==> src/rtl/lsu_pkg.sv <==
`default_nettype none
// ============================================================================
// Module      : lsu_pkg
// Description : Shared types and constants for the load/store unit.
// Revision    : 1.0 - initial release
// ============================================================================
package lsu_pkg;

    // Sequencer states: idle, low-byte access, high-byte access, capture.
    typedef enum logic [1:0] {
        ST_IDLE = 2'd0,
        ST_LO   = 2'd1,
        ST_HI   = 2'd2,
        ST_CAP  = 2'd3
    } lsu_state_e;

    // Access size encodings carried on req_size_i.
    localparam logic SZ_BYTE = 1'b0;
    localparam logic SZ_WORD = 1'b1;

    // Width of one RAM location.
    localparam int BYTE_W = 8;

endpackage : lsu_pkg
`default_nettype wire

==> src/rtl/load_store_unit_load_align.sv <==
`default_nettype none
// ============================================================================
// Module      : load_align
// Description : Combines captured RAM bytes into a load result and applies
//               zero/sign extension for byte loads.
// Revision    : 1.0 - initial release
// ============================================================================
module load_align
    import lsu_pkg::*;
#(
    parameter int DWIDTH = 16
) (
    input  logic              size_i,        // SZ_BYTE or SZ_WORD
    input  logic              sign_i,        // byte loads: 1 = sign-extend
    input  logic [BYTE_W-1:0] first_byte_i,  // byte A (word loads only)
    input  logic [BYTE_W-1:0] cap_byte_i,    // byte A for byte loads, A+1 for words
    output logic [DWIDTH-1:0] data_o
);

    // Select between little-endian word combine and extended byte.
    always_comb begin
        data_o = '0;
        if (size_i == SZ_WORD) begin
            data_o[2*BYTE_W-1:0] = {cap_byte_i, first_byte_i};
        end else if (sign_i) begin
            data_o = {{(DWIDTH-BYTE_W){cap_byte_i[BYTE_W-1]}}, cap_byte_i};
        end else begin
            data_o = {{(DWIDTH-BYTE_W){1'b0}}, cap_byte_i};
        end
    end

endmodule : load_align
`default_nettype wire

==> src/rtl/load_store_unit.sv <==
`default_nettype none
// ============================================================================
// Module      : load_store_unit
// Description : Sequences one load/store request at a time onto a byte-wide
//               RAM, splitting word accesses into two little-endian byte
//               accesses and returning load data with a one-cycle valid.
// Revision    : 1.0 - initial release
// ============================================================================
module load_store_unit
    import lsu_pkg::*;
#(
    parameter int DWIDTH     = 16,
    parameter int ADDR_WIDTH = 16
) (
    input  logic                  clk,
    input  logic                  rst,
    input  logic                  req_valid_i,
    output logic                  req_ready_o,
    input  logic                  req_we_i,
    input  logic                  req_size_i,
    input  logic                  req_sign_i,
    input  logic [ADDR_WIDTH-1:0] req_addr_i,
    input  logic [DWIDTH-1:0]     req_wdata_i,
    output logic                  rsp_valid_o,
    output logic [DWIDTH-1:0]     rsp_rdata_o,
    output logic [ADDR_WIDTH-1:0] ram_addr_o,
    output logic [DWIDTH-1:0]     ram_din_o,
    output logic                  ram_we_o,
    input  logic [DWIDTH-1:0]     ram_dout_i
);

    lsu_state_e            state_q, state_d;
    logic                  we_q, we_d;
    logic                  size_q, size_d;
    logic                  sign_q, sign_d;
    logic [ADDR_WIDTH-1:0] addr_q, addr_d;
    logic [DWIDTH-1:0]     wdata_q, wdata_d;
    logic [BYTE_W-1:0]     lo_q, lo_d;
    logic                  rsp_valid_q, rsp_valid_d;
    logic [DWIDTH-1:0]     rsp_rdata_q, rsp_rdata_d;

    logic [DWIDTH-1:0]     align_data;
    logic [ADDR_WIDTH-1:0] addr_plus1;

    // Only the low byte of the RAM output carries data.
    logic unused_dout_hi;
    assign unused_dout_hi = ^ram_dout_i[DWIDTH-1:BYTE_W];

    // Second byte address; natural wrap modulo 2^ADDR_WIDTH.
    assign addr_plus1 = addr_q + {{(ADDR_WIDTH-1){1'b0}}, 1'b1};

    load_align #(
        .DWIDTH (DWIDTH)
    ) u_load_align (
        .size_i       (size_q),
        .sign_i       (sign_q),
        .first_byte_i (lo_q),
        .cap_byte_i   (ram_dout_i[BYTE_W-1:0]),
        .data_o       (align_data)
    );

    // State, request latch and response registers.
    always_ff @(posedge clk) begin
        if (rst) begin
            state_q     <= ST_IDLE;
            we_q        <= 1'b0;
            size_q      <= 1'b0;
            sign_q      <= 1'b0;
            addr_q      <= '0;
            wdata_q     <= '0;
            lo_q        <= '0;
            rsp_valid_q <= 1'b0;
            rsp_rdata_q <= '0;
        end else begin
            state_q     <= state_d;
            we_q        <= we_d;
            size_q      <= size_d;
            sign_q      <= sign_d;
            addr_q      <= addr_d;
            wdata_q     <= wdata_d;
            lo_q        <= lo_d;
            rsp_valid_q <= rsp_valid_d;
            rsp_rdata_q <= rsp_rdata_d;
        end
    end

    // Next-state logic: accept, byte sequencing, capture and response.
    always_comb begin
        state_d     = state_q;
        we_d        = we_q;
        size_d      = size_q;
        sign_d      = sign_q;
        addr_d      = addr_q;
        wdata_d     = wdata_q;
        lo_d        = lo_q;
        rsp_valid_d = 1'b0;
        rsp_rdata_d = rsp_rdata_q;
        case (state_q)
            ST_IDLE: begin
                if (req_valid_i) begin
                    we_d    = req_we_i;
                    size_d  = req_size_i;
                    sign_d  = req_sign_i;
                    addr_d  = req_addr_i;
                    wdata_d = req_wdata_i;
                    state_d = ST_LO;
                end
            end
            ST_LO: begin
                if (size_q == SZ_WORD) begin
                    state_d = ST_HI;
                end else if (we_q) begin
                    state_d     = ST_IDLE;
                    rsp_valid_d = 1'b1;
                    rsp_rdata_d = '0;
                end else begin
                    state_d = ST_CAP;
                end
            end
            ST_HI: begin
                if (we_q) begin
                    state_d     = ST_IDLE;
                    rsp_valid_d = 1'b1;
                    rsp_rdata_d = '0;
                end else begin
                    // RAM output now holds byte A, read during LO.
                    lo_d    = ram_dout_i[BYTE_W-1:0];
                    state_d = ST_CAP;
                end
            end
            ST_CAP: begin
                rsp_rdata_d = align_data;
                rsp_valid_d = 1'b1;
                state_d     = ST_IDLE;
            end
            default: begin
                state_d = ST_IDLE;
            end
        endcase
    end

    // RAM drive decoded from registered state only.
    always_comb begin
        ram_addr_o = addr_q;
        ram_din_o  = '0;
        ram_we_o   = 1'b0;
        case (state_q)
            ST_LO: begin
                // Write is suppressed while rst is high so a request being
                // reset never commits a further byte.
                ram_we_o = we_q && !rst;
                if (we_q) begin
                    ram_din_o = {{(DWIDTH-BYTE_W){1'b0}}, wdata_q[BYTE_W-1:0]};
                end
            end
            ST_HI: begin
                ram_addr_o = addr_plus1;
                ram_we_o   = we_q && !rst;
                if (we_q) begin
                    ram_din_o = {{(DWIDTH-BYTE_W){1'b0}}, wdata_q[2*BYTE_W-1:BYTE_W]};
                end
            end
            default: begin
                ram_addr_o = addr_q;
            end
        endcase
    end

    assign req_ready_o = (state_q == ST_IDLE);
    assign rsp_valid_o = rsp_valid_q;
    assign rsp_rdata_o = rsp_rdata_q;

endmodule : load_store_unit
`default_nettype wire
==> config.mk <==
export PLATFORM = ihp-sg13g2
export DESIGN_NAME = load_store_unit
export DESIGN_NICKNAME = d
export VERILOG_FILES = /design/src/rtl/lsu_pkg.sv /design/src/rtl/load_store_unit_load_align.sv /design/src/rtl/load_store_unit.sv
export SDC_FILE = /design/constraint.sdc
export NUM_CORES = 1
export LEC_CHECK = 0
export ABC_AREA = 0
export BUFFER_PORTS_ARGS = -buffer_cell sg13g2_buf_2
export CAP_MARGIN = 20
export CORE_MARGIN = 20
export CORE_UTILIZATION = 43
export DETAILED_ROUTE_END_ITERATION = 8
export PLACE_DENSITY_LB_ADDON = 0.15
export SYNTH_ARGS = -nofsm -noshare
export SYNTH_HDL_FRONTEND = slang
export SYNTH_HIERARCHICAL = 1
export SYNTH_SLANG_ARGS = --single-unit
export TNS_END_PERCENT = 10
==> constraint.sdc <==
create_clock -name clk -period 2.75 [get_ports clk]
set_input_delay 0.1375 -clock clk [delete_from_list [all_inputs] [get_ports clk]]
set_output_delay 0.1375 -clock clk [all_outputs]
set_load 0.05 [all_outputs]
* Word-level counts from Yosys, hierarchy flattened
Index checks and enable logic that the tools add are counted.
Cells by class: $add $sub $neg 1, equality and inequality tests 5, mux-type cells 17, bitwise gates (word level) 1, reduce and logical (&&, ||, !) cells 8
Operators with widths (number):
- $mux 16 | 5
- $pmux 16 s3 | 1
- $add 16x1->16 const B | 1
- $mux 8 | 2
- $pmux 8 s2 | 1
- $pmux 2 s4 | 1
- $mux 2 | 3
- $reduce_and 2->1 | 3
- $eq 2x2->1 const B | 2
- $ne 2x2->1 const B | 2
- $mux 1 | 3
- $pmux 1 s3 | 1
- $reduce_bool 3->1 | 1
- $eq 2x1->1 const B | 1
- $logic_not 2->1 | 1
- $reduce_or 2->1 | 1
- $logic_and 1x1->1 | 1
- $logic_not 1->1 | 1
- $not 1->1 | 1
Word-level totals: register bits after elaboration 62, bits of input ports 54, output and inout bits 51

* Depth between registers and ports, before layout
Gate-level depths: netlist of run 1.
depth in word-level cells 3, depth in mapped cells 6, gate-level depth less buffers 4

* Hierarchy
The synthesis of run 1 kept the hierarchy.
By module, submodules not included:
- load_store_unit | instances 1, cells each 329, area an instance 5338.8 µm², seq. area each 3037.3 µm²
- load_align | instances 1, cells each 28, area an instance 390.1 µm², seq. area each 0.0 µm²

* Worst setup path after synthesis of run 1
No wires, ideal clock.
path kind register -> output, start register addr_q[1], end output ram_addr_o[15], data arrival time 1227 ps, path slack 1385 ps, stages on the path, launching flop included 5, cell sequence dfrbpq_1 -> nand4_1 -> nor4_2 -> nand4_1 -> xnor2_1
On the way: cells in the longest elaborated chain, start to end 2
Ends and longest elaborated chain:
- start: declaration | line load_store_unit.sv:36 | logic [ADDR_WIDTH-1:0] addr_q, addr_d;
- start signal: assignment | line load_store_unit.sv:79 | addr_q <= addr_d;
- $add 16x1->16 | line load_store_unit.sv:50 | assign addr_plus1 = addr_q + {{(ADDR_WIDTH-1){1'b0}}, 1'b1};
- $mux 16 | line load_store_unit.sv:147 | case (state_q)
- end: declaration | line load_store_unit.sv:26 | output logic [ADDR_WIDTH-1:0] ram_addr_o,
No other way between the ends.

* Worst setup path in the final report of run 1
start register state_q[1], end register wdata_q[9]
On the way: cells in the longest elaborated chain, start to end 2
Ends and longest elaborated chain:
- start: declaration | line load_store_unit.sv:32 | lsu_state_e state_q, state_d;
- start signal: assignment | line load_store_unit.sv:75 | state_q <= state_d;
- $logic_not 2->1 | line load_store_unit.sv:98 | case (state_q)
- $reduce_and 2->1 (no line)
- end signal: assignment | line load_store_unit.sv:80 | wdata_q <= wdata_d;
- end: declaration | line load_store_unit.sv:37 | logic [DWIDTH-1:0] wdata_q, wdata_d;
No other way between the ends. A chain may end at the register's enable or synchronous reset.

==> results_dict.tcl, run 1 <==
set metrics [dict create \
    io_buffers 88 \
    fin_setup_tns_ps 0 \
    sw_frac_of_total_pct 21.0 \
    holdPathStages 3 \
    drv_slew 0 \
    path_clk_slew_ps 30 \
    diodes 0 \
    synth-xor-area-share_pct 4.05 \
    synth_comb_area_leader "simple AND/OR/NAND/NOR gates" \
    fp.dieArea_um2 24200 \
    wirelength_um 12400 \
    clock_skew_ps 3.18 \
    seq_area_frac_synth_pct 53.0 \
    fillerInstances 674 \
    drive_gt1_share_pct 19.8 \
    min_period_ps 1900 \
    p_leak_uw 0.334 \
    grt_pass1_vias 3023 \
    rows 29 \
    cap_violations 0 \
    cp_max_fo 8 \
    hold_violations 0 \
    grt-ovfl-total 0 \
    fin_nets 625 \
    status "finished with violations" \
    postSynthAreaPerCell_um2 16.1 \
    netlist_instances 357 \
    multiInputGateArea_um2 2340 \
    dpl.hpwl_um 9370 \
    reg2reg_to "wdata_q[9]" \
    synth_seq_cells 62 \
    cp_common_cell "buf_1" \
    detail-route-antenna-nets 0 \
    cts-buffers-inserted 17 \
    start_util_pct 45.4 \
    synth.cell_area_um2 5730 \
    finalCritPeriodShare_pct 68.9 \
    cts-root-buf "buf_4" \
    synth-compound-area-share_pct 12.5 \
    die_y_um 155 \
    drtPass1Iterations 4 \
    htreeDepth 4 \
    cts_setup_buffers 0 \
    antenna_found_initial 0 \
    synthFlopType "dfrbpq_1" \
    hp-class "primary input to register" \
    clkSinkCount 62 \
    routed-via-count 2897 \
    gp_congestion 0.525 \
    grt_usage_pct 7.16 \
    fin_util_pct 63.5 \
    cts_tree "built" \
    peakVddDrop_mv 3.74 \
    rr_startpoint "state_q[1]" \
    dr_wl_metal3_um 5400 \
    power.switching_uw 501 \
    metal4_length_um 229 \
    core_area_um2 12600 \
    holdCritStartpoint "ram_dout_i[0]" \
    cts_buffer_depth 2 \
    grt_max_degree 17 \
    routedWlPerCell_um 21.8 \
    worstSkewPairLatency_ps 320 \
    synthTopCellsByArea "dfrbpq_1 53%, nand2_1 14%, a21oi_1 7.0%" \
    ioPinCount 105 \
    cts-resized-gates 0 \
    vias_per_cell 5.07 \
    yosys.area_share.simple_pct 21.6 \
    criticalPathCategory "register to register" \
    synthMuxAreaShare_pct 2.72 \
    setup_viol_count_final 0 \
    slew_headroom_pct 84.8 \
    drt_iter0_drc 78 \
    crit_required_ps 2950 \
    reg2reg_slack_ps 850 \
    power.share.clock_pct 28.7 \
    cpPeakStageDelay_ps 380 \
    metal2Wirelength_um 6820 \
    dieWidth_um 155 \
    ys_types 26 \
    seqPwrFrac_pct 56.2 \
    arrival_ps 2100 \
    p_int_uw 1890 \
    worst_slew_pin_slew_ps 381 \
    synth_top_area_share_pct 53.0 \
    yosysWarnings 4 \
    drv_fanout 1 \
    grt_pass1_wl_um 19500 \
    area_delta_synth_final_pct 39.9 \
    combPwrFrac_pct 15.1 \
    rsz0062_at_grt "no" \
    regArea_um2 3040 \
    hold-path-endpoint "lo_q[0]" \
    path_cells "nor2_1 > and2_1 > buf_1 > buf_1 > buf_1 > nand2_1 > a21oi_1 > dlygate4sd3_1" \
    max_freq_mhz 527 \
    critPathCaptureType "register" \
    power_density_nw_per_um2 298 \
    slowest_stage "dlygate4sd3_1" \
    yosys.area.top_type "dfrbpq_1" \
    drc 0 \
    violations "fanout limit" \
    rr_worst_depth 8 \
    tapCellCount 0 \
    cp-start-kind "register" \
]
## critical path: cells and delay by family (launching register included)
kind | cells | cell delay, ps
and+or+nand+nor | 3 | 480
AOI/OAI and AO/OA | 1 | 80
buffers and inverters | 4 | 990
DFF | 1 | 220
## cell type report
type | instances | share of cell area, %
flip-flops and latches | 62 | 37.9
multi-input cells | 257 | 29.2
repair buffers | 158 | 21.2
tie cells | 70 | 6.34
clock buffers | 17 | 4.89
inverters | 5 | 0.340
clock inverters | 2 | 0.136
## cell usage after synthesis, types with 5 or more instances
cell type / number
nand2_1: 107
a22oi_1: 26
nand4_1: 5
nor2_1: 29
a21oi_1: 44
buf_1: 28
nand3_1: 5
dfrbpq_1: 62
inv_1: 5
mux2_2: 6
xnor2_1: 12
## state kept, by name, summed over array words and instances (netlist names), 2 cells and up
| signal | count |
|---|---|
| addr_q | 16 |
| rsp_rdata_o | 16 |
| wdata_q | 16 |
| lo_q | 8 |
| state_q | 2 |
## how the worst max path moves through the flow
stage	start	to	cells past startpoint
floorplan	addr_q[1]	ram_addr_o[15]	4
global placement	state_q[1]	wdata_q[12]	7
detailed placement	state_q[1]	wdata_q[2]	7
CTS	state_q[1]	wdata_q[9]	8
global route	state_q[1]	wdata_q[9]	8
finish	state_q[1]	wdata_q[9]	8
## layout by cell type, fill, tap and decap left out
master,instances
a21oi_1,44
a22oi_1,26
and2_1,2
buf_1,27
buf_2,88
buf_4,1
buf_8,16
dfrbpq_1,62
dlygate4sd3_1,43
inv_1,7
mux2_1,2
mux2_2,6
nand2_1,107
nand2b_1,1
nand3_1,5
nand3b_1,1
nand4_1,5
nor2_1,29
nor2b_1,3
nor3_1,2
nor4_1,1
nor4_2,2
o21ai_1,4
or2_1,1
tiehi,62
tielo,8
xnor2_1,12
xor2_1,4
## logic make-up (layout without fill, tap and decap cells)
family | count (synthesis) | after routing
simple gates | 159 | 159
compound gates | 74 | 74
flops | 62 | 62
buf+inv | 36 | 182
xor+xnor | 16 | 16
mux | 8 | 8
other cells | 2 | 70
## per-layer routing
layer   vias to the layer above  part of all wire [%]  GRT usage [%]
Metal5                        -                     0              0
Metal2                     1271                    55           18.8
Metal1                     1591                     -              -
Metal4                        0                   1.8              0
Metal3                       35                    43           10.8
## repair_timing
action / CTS / global route
hold buffers: 42 / 1
endpoints found under the hold margin: 43 / 1
setup endpoints to repair: 0 / 0
## metrics by stage
step | std cells | hold WS [ps] | power (uW) | instance area [um^2] | setup slack (ps)
3_3_place_gp | 509 | 286 | 1670 | 6910 | 1290
6_report | 571 | 13.8 | 2390 | 8010 | 854
4_1_cts | 570 | 0.736 | 2400 | 8000 | 859
2_1_floorplan | 425 | 243 | 1580 | 6220 | 1390
5_1_grt | 571 | 0.239 | 2480 | 8010 | 681
3_5_place_dp | 509 | 293 | 1670 | 6910 | 1210
## power by group through the flow
stage | Clock (uW) | Sequential [uW] | Combinational [uW]
5_1_grt | 738 | 1350 | 396
3_3_place_gp | 0 | 1350 | 316
6_report | 684 | 1340 | 361
2_1_floorplan | 0 | 1350 | 227
4_1_cts | 700 | 1340 | 359
3_5_place_dp | 0 | 1350 | 320
No activity file was read; power rests on OpenSTA's default activity.
==> run 2, diff against run 1 <==
Clock period 2.75 ns to 2 ns, I/O delays scaled along.
==> run 2 against run 1 <==
The run still ends with fanout limit unresolved. Worst setup slack got worse by 640 ps. Sequential share of layout area decreased by 0.15 points. Core utilization increased by 0.24 points. Critical endpoint is now ram_addr_o[15].
==> results_dict.tcl, run 2 (synthesis gave the netlist of run 1 again) <==
set metrics [dict create \
    drtPass1Iterations 4 \
    clock_skew_ps 6.02 \
    crit_required_ps 1900 \
    cp_max_fo 6 \
    cap_violations 0 \
    wirelength_um 12500 \
    use_metal4_pct 0 \
    p_leak_uw 0.336 \
    antenna_found_initial 0 \
    cts-root-buf "buf_4" \
    critPathCaptureType "output pin" \
    vias_per_cell 5.10 \
    arrival_ps 1680 \
    clkSinkCount 62 \
    status "finished with violations" \
    grt_util_metal3_pct 10.8 \
    holdPathStages 4 \
    max_freq_mhz 561 \
    dpl.hpwl_um 9390 \
    tapCellCount 0 \
    fin_nets 628 \
    hold_violations 0 \
    power_density_nw_per_um2 409 \
    start_util_pct 45.4 \
    drv_fanout 1 \
    layout_common_cells "107 x nand2_1, 88 x buf_2, 62 x dfrbpq_1, 62 x tiehi" \
    finalCritPeriodShare_pct 89.1 \
    die_y_um 155 \
    grt_pass1_wl_um 19300 \
    dpl_cell_area_um2 6920 \
    detail-route-antenna-nets 0 \
    dp_cells 511 \
    cp-start-kind "register" \
    drv_slew 0 \
    cts-resized-gates 0 \
    grt-ovfl-total 0 \
    grt_max_degree 17 \
    worstSkewPairLatency_ps 330 \
    drt_iter0_drc 111 \
    io_buffers 88 \
    layout_commonest_cell "nand2_1" \
    htreeDepth 4 \
    instances_no_fill 574 \
    grt_pass1_vias 3001 \
    slew_headroom_pct 86.0 \
    grt_usage_pct 7.19 \
    min_period_ps 1780 \
    cts_buffer_depth 2 \
    area_delta_synth_final_pct 40.4 \
    fin_setup_tns_ps 0 \
    violations "fanout limit" \
    gp_congestion 0.516 \
    fp.dieArea_um2 24200 \
    ioPinCount 105 \
    path_clk_slew_ps 30 \
    dieWidth_um 155 \
    hp-class "primary input to register" \
    drc 0 \
    criticalPathCategory "register to output pin" \
    cts-buffers-inserted 17 \
    cts_setup_buffers 0 \
    setup_viol_count_final 0 \
    diodes 0 \
    cts_tree "built" \
    peakVddDrop_mv 12.5 \
    routed-via-count 2930 \
    worst_slew_pin_slew_ps 352 \
    grtUsagemetal2_pct 18.9 \
    fin_area_um2 8050 \
    rows 29 \
    drive_gt1_share_pct 19.7 \
    routedWlPerCell_um 21.7 \
    core_area_um2 12600 \
    rsz0062_at_grt "no" \
    rr_worst_depth 7 \
    top_usage_layer "Metal2" \
]
run 2: changes by cell type in the layout (fill, tap and decap cells not counted):
cell,previous run,this run
buf_1,27,29
dlygate4sd3_1,43,44
run 2: repair_timing:
item | in CTS | in global routing
hold buffers | 44 | 0
hold endpoints to repair | 44 | 0
setup endpoints to repair | 0 | 0
run 2: cell type report:
type                    instances  area [um^2]
inverters                       5         27.2
clock inverters                 2         10.9
multi-input cells             257         2340
clock buffers                  17          392
tie cells                      70          508
fillers                       662         4580
flip-flops and latches         62         3040
repair buffers                161         1730
run 2: critical path: stages (launching register included):
cell      delay [ps]
dfrbpq_1         230
nand4_1          320
nor4_2           310
nand4_1          210
xnor2_1          110
buf_2            170
run 2: power breakdown:
group / switching, uW / internal [uW]
combinational: 305 / 193
sequential: 46.8 / 1800
clock: 343 / 604
total: 695 / 2600
run 2: through the flow:
| stage | power [uW] | util (%) | hold slack (ps) | worst slack (ps) |
|---|---|---|---|---|
| floorplan | 2170 | - | 205 | 673 |
| global placement | 2300 | 54.8 | 264 | 645 |
| detailed placement | 2300 | 54.8 | 271 | 569 |
| CTS | 3300 | 63.7 | 83.1 | 208 |
| global route | 3410 | 63.7 | 89.7 | 111 |
| finish | 3290 | 63.7 | 87.7 | 217 |
run 2: path summary, 6_finish.rpt:
kind / slack, ps / endpoint / start
max: 220 / ram_addr_o[15] / addr_q[0]
min: 90 / sign_q / req_valid_i
max reg2reg: 320 / wdata_q[9] / state_q[1]
min reg2reg: 300 / lo_q[1] / lo_q[1]
run 2: metal layers:
metal / vias up / wire length, um
Metal5: - / 0
Metal4: 0 / 88
Metal3: 30 / 5410
Metal2: 1299 / 6980
Metal1: 1601 / -
==> run 3, diff against run 2 <==
Settings changed: CORE_UTILIZATION 43 to 52, PLACE_DENSITY set to 0.88, PLACE_DENSITY_LB_ADDON 0.15 to unset.
==> run 3 against run 2 <==
The run still ends with fanout limit unresolved. Core utilization up 12 points. Sequential power about the same. Routed wire length up 4.7%. Worst setup slack better by 3.4 ps. Via count up 4.3%. Clock-buffer cell count unchanged. Total power about the same. Critical path depth unchanged. Non-clock buffer count unchanged. Cell area unchanged. Global-route usage up 1.5 points. Sequential cell count unchanged. Critical path type unchanged. Critical endpoint unchanged. Highest routed layer unchanged.
==> results_dict.tcl, run 3 (synthesis gave the netlist of run 1 again) <==
set metrics [dict create \
    gp_congestion 0.547 \
    layout_commonest_cell "nand2_1" \
    cp_common_cell "nand4_1" \
    io_buffers 88 \
    path_buf_inv 1 \
    cts-root-buf "buf_4" \
    drt_iter0_drc 222 \
    ctsHoldBuffers 44 \
    criticalPathCategory "register to output pin" \
    worstSkewPairLatency_ps 330 \
    fin_nets 628 \
    dpl.hpwl_um 9370 \
    cp_max_fo 5 \
    drv_fanout 1 \
    slew_headroom_pct 84.4 \
    finalCritPeriodShare_pct 89.0 \
    critPathTopFamily "simple AND/OR/NAND/NOR gates" \
    cts_tree "built" \
    holdCritStartpoint "req_valid_i" \
    hold_violations 0 \
    fillerInstances 463 \
    path_cells "nand4_1 > nor4_2 > nand4_1 > xnor2_1 > buf_2" \
    reg2reg_slack_ps 330 \
    cap_violations 0 \
    worst_slew_pin_slew_ps 392 \
    routedWlPerCell_um 22.8 \
    path_clk_slew_ps 30 \
    peakVddDrop_mv 8.21 \
    timing.critical_path.from "addr_q[1]" \
    detail-route-antenna-nets 0 \
    clock_skew_ps 2.05 \
    fin_area_um2 8050 \
    arrival_ps 1680 \
    vias_per_cell 5.33 \
    layout_common_cells "107 x nand2_1, 88 x buf_2, 62 x dfrbpq_1, 62 x tiehi" \
    power_density_nw_per_um2 409 \
    cts-resized-gates 0 \
    rr_startpoint "state_q[1]" \
    cts-buffers-inserted 17 \
    grt_max_degree 17 \
    drive_gt1_share_pct 19.7 \
    p_leak_uw 0.220 \
    wirelength_um 13100 \
    fp.dieArea_um2 21000 \
    diodes 0 \
    slowest_stage "nand4_1" \
    fin_ws_ps 221 \
    drtPass1Iterations 4 \
    fin_setup_tns_ps 0 \
    dieWidth_um 145 \
    core_area_um2 10700 \
    violations "fanout limit" \
    tapCellCount 0 \
    power_uw 3290 \
    rows 27 \
    dpl_cell_area_um2 6920 \
    antenna_found_initial 0 \
    rsz0062_at_grt "no" \
    max_freq_mhz 562 \
    cp-start-kind "register" \
    ioPinCount 105 \
    grt_usage_pct 8.69 \
    cts_setup_buffers 0 \
    area_delta_synth_final_pct 40.4 \
    critPathCaptureType "output pin" \
    clkSinkCount 62 \
    min_period_ps 1780 \
    start_util_pct 53.7 \
    grt-ovfl-total 0 \
    pre_cts_ws_ps 578 \
    drv_slew 0 \
    crit_required_ps 1900 \
    cts_buffer_depth 2 \
    routed-via-count 3057 \
    hp-class "primary input to register" \
    die_y_um 145 \
    drc 0 \
    setup_viol_count_final 0 \
    grt_pass1_vias 3185 \
    status "finished with violations" \
    grt_pass1_wl_um 20600 \
    htreeDepth 4 \
    cpPeakStageDelay_ps 340 \
]
[run 3: per-stage QoR]
stage          instances  hold slack, ps  util (%)
4_1_cts              574            66.0      75.3
3_5_place_dp         511             252      64.8
6_report             574            67.8      75.3
5_1_grt              574            82.8      75.3
2_1_floorplan        425             205         -
3_3_place_gp         511             246      64.8
[run 3: final cells by class]
type	count	area [um^2]	share of cell area (%)
clock inverter	2	10.9	0.135
clock buffer	17	392	4.87
tie	70	508	6.31
inverter	5	27.2	0.338
timing repair buffer	161	1730	21.5
sequential	62	3040	37.8
multi-input combinational	257	2340	29.1
[run 3: report_power, final]
group,internal (uW),switching [uW],total (uW)
registers,1800,49.6,1850
clock network,604,339,943
logic,192,309,501
[run 3: path summary, 6_finish.rpt]
| check | end | cells after the start |
|---|---|---|
| setup / recovery | ram_addr_o[15] | 5 |
| hold / removal | size_q | 4 |
| setup reg to reg | wdata_q[3] | 7 |
| hold reg to reg | wdata_q[11] | 2 |
[run 3: tightest hold or removal path, delay by kind of cell]
kind                   cells  cell delay [ps]
AOI/OAI and AO/OA          1               50
buffers and inverters      1               70
and+or+nand+nor            2              150
[run 3: per-layer routing]
layer	vias up	GRT usage, %	wire length [um]
Metal2	1384	24.5	7490
Metal5	-	0	0
Metal3	71	11.7	5180
Metal4	0	0.132	399
Metal1	1602	-	-
